$ cat src/rtl/reg_writeback_queue.sv
// In-order writeback queue feeding the 32 x 64-bit register file write port from the ALU and load paths.
// Define REG_WB_SCOREBOARD_EN to generate the busy_rn/busy_rm pending-write scoreboard; otherwise both tie to 0.
module reg_writeback_queue #(
    parameter int DEPTH = 4,
    parameter int XLEN  = 64
) (
    input  logic                    clk,
    input  logic                    rst_n,
    input  logic                    mem_valid,
    output logic                    mem_ready,
    input  logic [4:0]              mem_rd,
    input  logic [XLEN-1:0]         mem_data,
    input  logic                    alu_valid,
    output logic                    alu_ready,
    input  logic [4:0]              alu_rd,
    input  logic [XLEN-1:0]         alu_data,
    output logic                    rf_regwrite,
    output logic [4:0]              rf_rd,
    output logic [XLEN-1:0]         rf_writeData,
    input  logic [4:0]              rn_q,
    input  logic [4:0]              rm_q,
    output logic                    busy_rn,
    output logic                    busy_rm,
    output logic [$clog2(DEPTH):0]  count
);

    localparam int PW = $clog2(DEPTH);
    localparam int CW = PW + 1;
    localparam logic [CW-1:0] DEPTH_C = CW'(DEPTH);
    localparam logic [4:0] XZR = 5'd31;

    logic [4:0]      q_rd_p0   [DEPTH];
    logic [XLEN-1:0] q_data_p0 [DEPTH];
    logic [PW-1:0]   wr_ptr;
    logic [PW-1:0]   rd_ptr;
    logic [PW-1:0]   alu_slot;
    logic [CW-1:0]   free_slots;
    logic [CW-1:0]   n_enq;
    logic            mem_enq;
    logic            alu_enq;
    logic            deq;

    // Ready looks only at the registered count so a same-cycle pop never opens a slot early.
    assign free_slots = DEPTH_C - count;
    assign mem_ready  = rst_n && (free_slots != '0);
    assign alu_ready  = rst_n && ((free_slots >= CW'(2)) || ((free_slots != '0) && !mem_valid));

    // XZR results complete the handshake but are dropped here.
    assign mem_enq  = mem_valid && mem_ready && (mem_rd != XZR);
    assign alu_enq  = alu_valid && alu_ready && (alu_rd != XZR);
    assign alu_slot = wr_ptr + PW'(mem_enq);
    assign n_enq    = CW'(mem_enq) + CW'(alu_enq);
    assign deq      = (count != '0);

    // ---- enqueue stage: mem entry is older than a same-cycle alu entry
    always_ff @(posedge clk) begin
        if (mem_enq) begin
            q_rd_p0[wr_ptr]   <= mem_rd;
            q_data_p0[wr_ptr] <= mem_data;
        end
        if (alu_enq) begin
            q_rd_p0[alu_slot]   <= alu_rd;
            q_data_p0[alu_slot] <= alu_data;
        end
    end

    // ---- dequeue stage: head moves into the register-file write port
    always_ff @(posedge clk or negedge rst_n) begin
        if (!rst_n) begin
            wr_ptr       <= '0;
            rd_ptr       <= '0;
            count        <= '0;
            rf_regwrite  <= 1'b0;
            rf_rd        <= '0;
            rf_writeData <= '0;
        end else begin
            wr_ptr      <= wr_ptr + PW'(n_enq);
            count       <= count + n_enq - CW'(deq);
            rf_regwrite <= deq;
            if (deq) begin
                rf_rd        <= q_rd_p0[rd_ptr];
                rf_writeData <= q_data_p0[rd_ptr];
                rd_ptr       <= rd_ptr + PW'(1);
            end
        end
    end

`ifdef REG_WB_SCOREBOARD_EN
    // Pending = any occupied queue slot or the write currently on the port; same-cycle handshakes excluded.
    always_comb begin
        busy_rn = rf_regwrite && (rf_rd == rn_q);
        busy_rm = rf_regwrite && (rf_rd == rm_q);
        for (int k = 0; k < DEPTH; k++) begin
            if (CW'(k) < count) begin
                if (q_rd_p0[rd_ptr + PW'(k)] == rn_q) busy_rn = 1'b1;
                if (q_rd_p0[rd_ptr + PW'(k)] == rm_q) busy_rm = 1'b1;
            end
        end
        if (rn_q == XZR) busy_rn = 1'b0;
        if (rm_q == XZR) busy_rm = 1'b0;
    end
`else
    logic sb_unused;
    assign sb_unused = ^{rn_q, rm_q};
    assign busy_rn   = 1'b0;
    assign busy_rm   = 1'b0;
`endif

endmodule

$ cat config.mk
export PLATFORM = asap7
export DESIGN_NAME = reg_writeback_queue
export DESIGN_NICKNAME = d
export VERILOG_FILES = /design/src/rtl/reg_writeback_queue.sv
export SDC_FILE = /design/constraint.sdc
export NUM_CORES = 1
export LEC_CHECK = 0
export BUFFER_PORTS_ARGS = -buffer_cell BUFx2_ASAP7_75t_R
export CORE_MARGIN = 2
export CORE_UTILIZATION = 30
export CORNER = BC
export DETAILED_ROUTE_END_ITERATION = 10
export GPL_ROUTABILITY_DRIVEN = 0
export PLACE_DENSITY_LB_ADDON = 0.25
export SYNTH_ARGS = -nofsm -noshare
export SYNTH_HDL_FRONTEND = slang
export SYNTH_SLANG_ARGS = --single-unit
$ cat constraint.sdc
# times in ps, capacitances in fF
create_clock -name clk -period 630 [get_ports clk]
set_clock_uncertainty 5 [all_clocks]
set_input_delay 126 -clock clk [delete_from_list [all_inputs] [get_ports clk]]
set_output_delay 126 -clock clk [all_outputs]
set_load 10 [all_outputs]
==> results.sh, run 1 <==
export IMPL_max_freq_ghz=2.41
export IMPL_die_x_um=36.5
export IMPL_clock_root_buffer="BUFx8"
export IMPL_intPower_mw=3.63
export IMPL_overflow=0
export IMPL_cts_tree="built"
export IMPL_seqCellArea_um2=110
export IMPL_viasPerCell=8.46
export IMPL_cts_resized=0
export IMPL_grtUsageTotal=0.0883
export IMPL_post_cts_repair_setup_buffers=0
export IMPL_clock_sinks=353
export IMPL_drive_gt1_frac=0.397
export IMPL_netlist_area_um2=316
export IMPL_clock_path_buffers=3
export IMPL_min_period_ps=415
export IMPL_via_count=24288
export IMPL_async_reset_ff_frac=0.218
export IMPL_yosysWarnings=1
export IMPL_yosysTopAreaCell="DFFHQNx1"
export IMPL_outcome="finished clean"
export IMPL_clk_pin_slew_ps=14
export IMPL_rsz0062_at_grt="false"
export IMPL_cts_buffers_inserted=22
export IMPL_min_delay_path_depth=2
export IMPL_required_ps=691
export IMPL_grt_max_degree=140
export IMPL_portBuffers=216
export IMPL_wl_m2_mm=3.98
export IMPL_wirelength_mm=10.2
export IMPL_setup_tns_ps=0
export IMPL_hold_class="reg2reg"
export IMPL_ant_nets=0
export IMPL_num_antenna_cells=0
export IMPL_slew_headroom=0.140
export IMPL_startpoint_type="input pin"
export IMPL_ys_flop_type="DFFHQNx1"
export IMPL_ir_drop_v=0.00747
export IMPL_seqPwrFrac=0.321
export IMPL_start_util=0.304
export IMPL_finalCritPeriodShare=0.659
export IMPL_ys_types=34
export IMPL_pwr_share_comb=0.558
export IMPL_syn_inst=2461
export IMPL_p_sw_frac=0.406
export IMPL_ys_ff_latch=353
export IMPL_critPathMaxFanout=77
export IMPL_m4WireLength_um=900
export IMPL_p_per_area_mw_per_mm2=18100
export IMPL_criticalPathCategory="in2reg"
export IMPL_clk_latency_ps=72
export IMPL_synth_avg_cell_area_um2=0.128
export IMPL_pwr_share_clk=0.121
export IMPL_first_pass_iters=4
export IMPL_num_fill_cells=4796
export IMPL_r2r_cells=8
export IMPL_worst_pin_slew_ps=275
export IMPL_die_h_um=36.5
export IMPL_fin_nets=2711
export IMPL_routed_top_layer="M7"
export IMPL_dp_hpwl_mm=5.83
export IMPL_timing_hold_ws_ps=43.4
export IMPL_grt_pass1_wl_mm=14.3
export IMPL_synth_top_area_share=0.255
export IMPL_slew_violations=0
export IMPL_end_kind="register"
export IMPL_switchingPower_mw=2.48
export IMPL_setup_violations=0
export IMPL_grt_pass1_vias=21994
export IMPL_io_pins=229
export IMPL_core_area_mm2=0.00104
export IMPL_synthTopCellsByCount="AO21x1 (324), DFFHQNx1 (276), BUFx2 (234)"
export IMPL_arrival_ps=477
export IMPL_seq_area_frac_synth=0.347
export IMPL_drtIter0Drc=449
export IMPL_synth_most_common_cell="AO21x1"
export IMPL_synth_area_leaders="DFFHQNx1 (25%), AO211x2 (10%), DFFASRHQNx1 (9.2%), AO21x1 (9.0%), OA211x2 (7.8%)"
export IMPL_wl_m3_mm=4.82
export IMPL_holdBufCountCts=0
export IMPL_post_drt_wl_per_cell_um=3.56
export IMPL_hold_viol_final=0
export IMPL_leakage_nw=188
export IMPL_drv_cap=0
export IMPL_multiInputGateArea_um2=177
export IMPL_drcViolationCount=0
export IMPL_die_area_mm2=0.00133
export IMPL_syn2layout_area_growth_pct=7.13
export IMPL_htree_levels=1
export IMPL_fp_row_count=119
[layout make-up]
| class | instances | area share |
|---|---|---|
| inverters | 219 | 0.0285 |
| tie cells | 79 | 0.0102 |
| clock inverters | 5 | 0.00142 |
| multi-input cells | 1623 | 0.524 |
| repair buffers | 259 | 0.0600 |
| flip-flops and latches | 353 | 0.324 |
| well taps | 298 | 0.0257 |
| clock buffers | 35 | 0.0264 |
[kinds of logic after synthesis]
family / count (synthesis) / synth area share
adders and majority gates: 2 / 0.00129
xor gates and xnor gates: 8 / 0.00410
AOI/OAI and AO/OA: 954 / 0.364
buffers and inverters: 483 / 0.0931
other: 2 / 0.000277
DFF: 353 / 0.347
and+or+nand+nor: 659 / 0.190
[layout by cell type, fill, tap and decap left out, types with 3 or more instances in the layout]
cell type / synthesis / routed
BUFx12: 0 / 6
BUFx4f: 0 / 4
OR4x1: 139 / 138
OA21x2: 204 / 204
BUFx2: 234 / 218
OR5x2: 0 / 4
AND2x2: 5 / 5
INVx1: 217 / 215
TIEHIx1: 1 / 77
BUFx3: 28 / 29
BUFx6f: 2 / 14
DFFASRHQNx1: 77 / 77
NOR2x1: 71 / 69
AOI21x1: 71 / 71
OA211x2: 211 / 211
INVx3: 1 / 3
AND3x1: 70 / 69
AO21x1: 324 / 324
BUFx8: 0 / 3
BUFx16f: 0 / 20
NAND2x1: 226 / 223
OR2x2: 138 / 138
NAND2x2: 0 / 3
AO221x1: 4 / 4
INVx2: 1 / 3
AO211x2: 138 / 138
DFFHQNx1: 276 / 276
XNOR2x2: 5 / 6
[power groups by stage]
stage                     Clock (mW)  Sequential [mW]  Combinational (mW)
after floorplan                    0             1.95                2.99
final                          0.741             1.96                3.41
after global routing           0.769             1.99                3.55
after global placement             0             1.99                3.38
after CTS                      0.746             1.96                3.41
after detailed placement           0             1.99                3.40
[critical path, cell delays in order]
cell and delay, ps:
BUFx2 17, AND5x2 27, AOI211x1 28, INVx1 29, FAx1 48, NAND2x2 30, BUFx6f 28, OR4x1 51
OA211x2 27
[registers in the layout (all words and copies together) (netlist names)]
name	count
q_data_p0	256
rf_writeData	64
q_rd_p0	20
rf_rd	5
count	3
rd_ptr	2
wr_ptr	2
rf_regwrite	1
[through the flow]
stage               cells  setup slack, ps  cell area [um2]   util  total power [mW]
finish               2871              215              339  0.325              6.12
global route         2871              209              339  0.325              6.31
CTS                  2871              241              339  0.325              6.12
detailed placement   2831              160              329  0.316              5.39
global placement     2831              165              329  0.316              5.36
floorplan            2538              210              319      -              4.94
[worst paths after layout]
| path | from | endpoint | slack [ps] |
|---|---|---|---|
| max in group asynchronous | rst_n | rf_writeData[40] | 480 |
| hold / removal | rf_writeData[19] | rf_writeData[19] | 43 |
| min in group asynchronous | rst_n | rf_writeData[7] | 46 |
| setup / recovery | mem_rd[4] | q_data_p0[3][11] | 215 |
| setup reg to reg | count[1] | q_data_p0[3][11] | 227 |
| hold reg to reg | rf_writeData[19] | rf_writeData[19] | 43 |
[routing by layer]
metal  global-route usage  up-vias
M1                      -     8704
M2                  0.204    13796
M3                  0.180     1539
M4                 0.0189      243
M5                 0.0257        4
M6               0.000457        2
M7               0.000251        -
Note: power is estimated with default switching activity, not from simulation.
==> run 2, diff against run 1 <==
clock period = 358 ps   (was 630 ps; I/O delays follow)
==> results.sh, run 2 (same netlist as run 1, synthesis figures left out) <==
export IMPL_finalCritPeriodShare=1.03
export IMPL_finalNonFillerCells=2896
export IMPL_reg_top3="q_data_p0 (256), rf_writeData (64), q_rd_p0 (20)"
export IMPL_r2r_cells=7
export IMPL_slew_headroom=0.00530
export IMPL_fp_row_count=119
export IMPL_rsz0062_at_grt="false"
export IMPL_post_drt_wl_per_cell_um=3.51
export IMPL_fin_nets=2736
export IMPL_ant_nets=0
export IMPL_die_x_um=36.5
export IMPL_final_cell_mix="AO21x1 (324), DFFHQNx1 (276), BUFx2 (224)"
export IMPL_first_pass_iters=4
export IMPL_io_pins=229
export IMPL_drive_gt1_frac=0.403
export IMPL_critPathMaxFanout=76
export IMPL_leakage_nw=195
export IMPL_m3_usage=0.174
export IMPL_clock_sinks=353
export IMPL_overflow=0
export IMPL_core_area_mm2=0.00104
export IMPL_p_per_area_mw_per_mm2=31500
export IMPL_dp_cells=2855
export IMPL_outcome="complete, but fails checks"
export IMPL_drtIter0Drc=547
export IMPL_dp_hpwl_mm=6.12
export IMPL_wirelength_mm=10.2
export IMPL_clock_root_buffer="BUFx8"
export IMPL_worst_pin_slew_ps=318
export IMPL_grtUsageTotal=0.0877
export IMPL_clock_path_buffers=3
export IMPL_hold_class="in2async"
export IMPL_via_count=24693
export IMPL_final_common_cell="AO21x1"
export IMPL_m4_usage=0.0220
export IMPL_num_fill_cells=4793
export IMPL_largest_reg_flops=256
export IMPL_r2r_start="count[2]"
export IMPL_reg2reg_slack_ps=-11
export IMPL_ir_drop_v=0.00824
export IMPL_cts_resized=0
export IMPL_cts_buffers_inserted=22
export IMPL_setup_violations=20
export IMPL_drv_cap=0
export IMPL_htree_levels=1
export IMPL_syn2layout_area_growth_pct=8.56
export IMPL_num_antenna_cells=0
export IMPL_grt_pass1_vias=21851
export IMPL_fin_ws_ps=-10.6
export IMPL_seqCellArea_um2=110
export IMPL_violations="negative setup slack"
export IMPL_max_freq_ghz=2.71
export IMPL_slew_violations=0
export IMPL_drcViolationCount=0
export IMPL_start_util=0.304
export IMPL_portBuffers=216
export IMPL_reg2reg_to="q_data_p0[0][62]"
export IMPL_clk_latency_ps=75
export IMPL_grt_pass1_wl_mm=14.3
export IMPL_viasPerCell=8.53
export IMPL_total_power_mw=10.8
export IMPL_setup_tns_ps=-107
export IMPL_post_cts_repair_setup_buffers=0
export IMPL_hold_viol_final=0
export IMPL_criticalPathCategory="reg2reg"
export IMPL_required_ps=421
export IMPL_multiInputGateArea_um2=177
export IMPL_clk_pin_slew_ps=14
export IMPL_cts_tree="built"
export IMPL_grt_max_degree=77
export IMPL_arrival_ps=431
export IMPL_startpoint_type="register"
export IMPL_grt_use_m2=0.210
export IMPL_die_h_um=36.5
export IMPL_end_kind="register"
export IMPL_min_period_ps=369
export IMPL_largest_register="q_data_p0"
export IMPL_busiest_layer="M2"
export IMPL_die_area_mm2=0.00133
run 2: cell count changes in the layout (fill, tap and decap cells not counted), moves of 4 or more:
cell / delta
BUFx12: -4
BUFx6f: +27
BUFx2: +6
BUFx3: -7
BUFx24: +4
run 2: what timing repair did:
item / 4_1_cts / 5_1_grt
setup endpoints to repair: 0 / 0
hold buffers: 1 / 0
hold endpoints to repair: 4 / 0
run 2: worst max-delay path by stage:
stage | from | to | slack, ps
4_1_cts | count[1] | q_data_p0[1][13] | 31
6_report | count[2] | q_data_p0[0][62] | -11
3_5_place_dp | mem_rd[4] | q_data_p0[1][17] | 0.1
3_3_place_gp | mem_rd[4] | q_data_p0[1][12] | 1
5_1_grt | count[2] | q_data_p0[0][1] | 7
2_1_floorplan | count[1] | q_data_p0[3][45] | 0.3
run 2: per-layer routing:
layer	wire (um)	vias to the layer above
M7	0	-
M6	0	0
M5	422	4
M4	964	221
M3	4730	1557
M2	4040	14157
M1	-	8754
run 2: worst max-delay path: stages, from the launching register on:
cell and delay, ps:
DFFASRHQNx1 59, INVx1 25, AOI211x1 20, BUFx3 35, BUFx6f 33, AND3x1 40
AO21x1 17, OA21x2 17
run 2: where the power goes:
part / leakage, nW / internal [mW] / switching (mW)
Clock: 8.44 / 0.657 / 0.576
Sequential: 49.8 / 2.93 / 0.510
Combinational: 137 / 2.85 / 3.30
Total: 195 / 6.44 / 4.39
run 2: through the flow:
stage / area, um2 / util / setup WS (ps) / hold WS, ps
6_report: 343 / 0.330 / -10.6 / 5.72
5_1_grt: 343 / 0.330 / 7.42 / 2.36
4_1_cts: 343 / 0.330 / 30.7 / 1.81
3_5_place_dp: 334 / 0.321 / 0.129 / 42.9
3_3_place_gp: 334 / 0.321 / 1.33 / 43.2
2_1_floorplan: 320 / - / 0.267 / 41.9
run 2: area by class of cell:
cell class	count	area share
Sequential cell	353	0.320
Multi-Input combinational cell	1623	0.517
Tie cell	79	0.0101
Clock buffer	37	0.0249
Timing Repair Buffer	284	0.0742
Tap cell	298	0.0253
Inverter	219	0.0281
Clock inverter	3	0.000807
==> run 3, diff against run 2 <==
==> constraint.sdc (replaced) <==
# times in ps, capacitances in fF
create_clock -name clk -period 358 [get_ports clk]
set_clock_uncertainty 5 [all_clocks]
set_input_delay 17.9 -clock clk [delete_from_list [all_inputs] [get_ports clk]]
set_output_delay 17.9 -clock clk [all_outputs]
set_load 10 [all_outputs]
==> results.sh, run 3 (same netlist as run 1, synthesis figures left out) <==
export IMPL_clock_path_buffers=3
export IMPL_cts_resized=0
export IMPL_largest_register="q_data_p0"
export IMPL_finalCritPeriodShare=0.965
export IMPL_worst_path_largest_cell_delay_ps=65
export IMPL_viasPerCell=7.84
export IMPL_required_ps=414
export IMPL_outcome="finished clean"
export IMPL_final_common_cell="BUFx2"
export IMPL_criticalPathCategory="reg2reg"
export IMPL_die_h_um=36.5
export IMPL_wirelength_mm=10.7
export IMPL_min_from="alu_data[54]"
export IMPL_worst_pin_slew_ps=196
export IMPL_grtUsageTotal=0.0918
export IMPL_min_period_ps=345
export IMPL_hold_viol_final=0
export IMPL_portBuffers=216
export IMPL_r2r_start="count[1]"
export IMPL_cts_buffers_inserted=23
export IMPL_min_delay_path_depth=6
export IMPL_wl_m2_mm=4.08
export IMPL_r2r_cells=9
export IMPL_core_area_mm2=0.00104
export IMPL_syn2layout_area_growth_pct=22.2
export IMPL_ant_nets=0
export IMPL_pwr_share_clk=0.112
export IMPL_start_util=0.304
export IMPL_max_freq_ghz=2.90
export IMPL_ir_drop_v=0.00950
export IMPL_clk_pin_slew_ps=13
export IMPL_clk_latency_ps=73
export IMPL_switchingPower_mw=4.58
export IMPL_overflow=0
export IMPL_drtIter0Drc=445
export IMPL_leakage_nw=224
export IMPL_clock_sinks=353
export IMPL_io_pins=229
export IMPL_num_antenna_cells=0
export IMPL_cp_cell_sequence="INVx3, AND4x1, OR4x2, BUFx6f, BUFx3, AO211x2, BUFx2, OA21x2, BUFx2"
export IMPL_setup_tns_ps=0
export IMPL_reg2reg_to="q_data_p0[0][16]"
export IMPL_grt_max_degree=100
export IMPL_drcViolationCount=0
export IMPL_crit_buf_inv=5
export IMPL_slew_headroom=0.387
export IMPL_clock_root_buffer="BUFx8"
export IMPL_reg_top3="q_data_p0 (256), rf_writeData (64), q_rd_p0 (20)"
export IMPL_pwr_share_comb=0.589
export IMPL_grt_pass1_wl_mm=15.2
export IMPL_hold_path_end="q_data_p0[0][54]"
export IMPL_fin_nets=3340
export IMPL_crit_top_cell="BUFx2"
export IMPL_critPathMaxFanout=75
export IMPL_final_cell_mix="BUFx2 (815), AO21x1 (324), DFFHQNx1 (276)"
export IMPL_fin_ws_ps=12.6
export IMPL_post_drt_wl_per_cell_um=3.05
export IMPL_slew_violations=0
export IMPL_critical_path_top_delay_family="buffers and inverters"
export IMPL_setup_violations=0
export IMPL_htree_levels=1
export IMPL_via_count=27438
export IMPL_pre_cts_slack_ps=9.76
export IMPL_reg2reg_slack_ps=13
export IMPL_startpoint_type="register"
export IMPL_p_per_area_mw_per_mm2=29800
export IMPL_rsz0062_at_grt="false"
export IMPL_end_kind="register"
export IMPL_largest_reg_flops=256
export IMPL_die_x_um=36.5
export IMPL_drv_cap=0
export IMPL_dp_hpwl_mm=6.18
export IMPL_first_pass_iters=4
export IMPL_hold_class="in2reg"
export IMPL_wl_m3_mm=5.19
export IMPL_m4WireLength_mm=1.03
export IMPL_die_area_mm2=0.00133
export IMPL_grt_pass1_vias=24827
export IMPL_p_sw_frac=0.398
export IMPL_worst_path_max_delay_cell="BUFx3"
export IMPL_cts_tree="built"
export IMPL_intPower_mw=6.92
export IMPL_arrival_ps=401
export IMPL_seqPwrFrac=0.299
export IMPL_drive_gt1_frac=0.515
export IMPL_fp_row_count=119
==> run 3: cell count changes in the layout (fill, tap and decap cells not counted) <==
| cell | change |
|---|---|
| BUFx12 | +3 |
| BUFx2 | +591 |
| BUFx24 | -3 |
| BUFx3 | +21 |
| BUFx4f | -1 |
| BUFx6f | -11 |
| CKINVDCx10 | +1 |
| INVx3 | +4 |
| INVx4 | -1 |
| INVx6 | -1 |
| NAND2x1 | +1 |
==> run 3: tightest hold or removal path, stage by stage <==
cell and delay, ps:
BUFx2 11, BUFx2 12, BUFx2 15, AO211x2 14, OA21x2 11, BUFx2 12
==> run 3: layout make-up <==
type                       instances  area, um2
clock buffer                      35       8.84
multi-input combinational       1624        178
tie                               79       3.46
sequential                       353        110
inverter                         219       9.65
clock inverter                     6      0.714
tap                              298       8.69
fill                            5080        655
timing repair buffer             886       67.8
==> run 3: metal layers <==
| layer | track usage | share of wire | up-vias |
|---|---|---|---|
| M2 | 0.215 | 0.38 | 15451 |
| M1 | - | - | 9963 |
| M5 | 0.0188 | 0.035 | 0 |
| M4 | 0.0191 | 0.097 | 224 |
| M3 | 0.191 | 0.49 | 1800 |
| M6 | 0 | 0 | 0 |
| M7 | 0 | 0 | - |
==> run 3: metrics by stage <==
step | std cells | hold slack, ps | cell area [um2] | utilization | power [mW]
after floorplan | 2538 | -4.00 | 320 | - | 8.69
after global placement | 2860 | 18.7 | 333 | 0.320 | 9.48
after detailed placement | 2860 | 18.5 | 333 | 0.320 | 9.54
after CTS | 3483 | -25.9 | 385 | 0.370 | 11.5
after global routing | 3500 | 0.0575 | 386 | 0.371 | 11.8
final | 3500 | 3.34 | 386 | 0.371 | 11.5
==> run 3: how the worst max path moves through the flow <==
stage              from               end  slack, ps  cells past startpoint
2_1_floorplan  count[1]  q_data_p0[3][45]        0.3                     12
3_3_place_gp   count[1]  q_data_p0[3][48]         13                      8
3_5_place_dp   count[1]  q_data_p0[3][52]         10                      8
4_1_cts        count[1]  q_data_p0[3][20]          5                      9
5_1_grt        count[1]  q_data_p0[0][16]          6                      9
6_report       count[1]  q_data_p0[0][16]         13                      9
==> run 3: timing repair <==
| action | CTS | global route |
|---|---|---|
| endpoints found under the setup margin | 0 | 17 |
| setup buffers | 0 | 2 |
| hold buffers | 582 | 14 |
| hold endpoints to repair | 354 | 14 |
==> run 3: power by group through the flow <==
stage,clock [mW],combinational (mW),sequential (mW)
5_1_grt,1.34,7.03,3.48
3_5_place_dp,0,6.05,3.49
2_1_floorplan,0,5.27,3.42
4_1_cts,1.30,6.72,3.44
3_3_place_gp,0,6.00,3.48
6_report,1.29,6.77,3.44
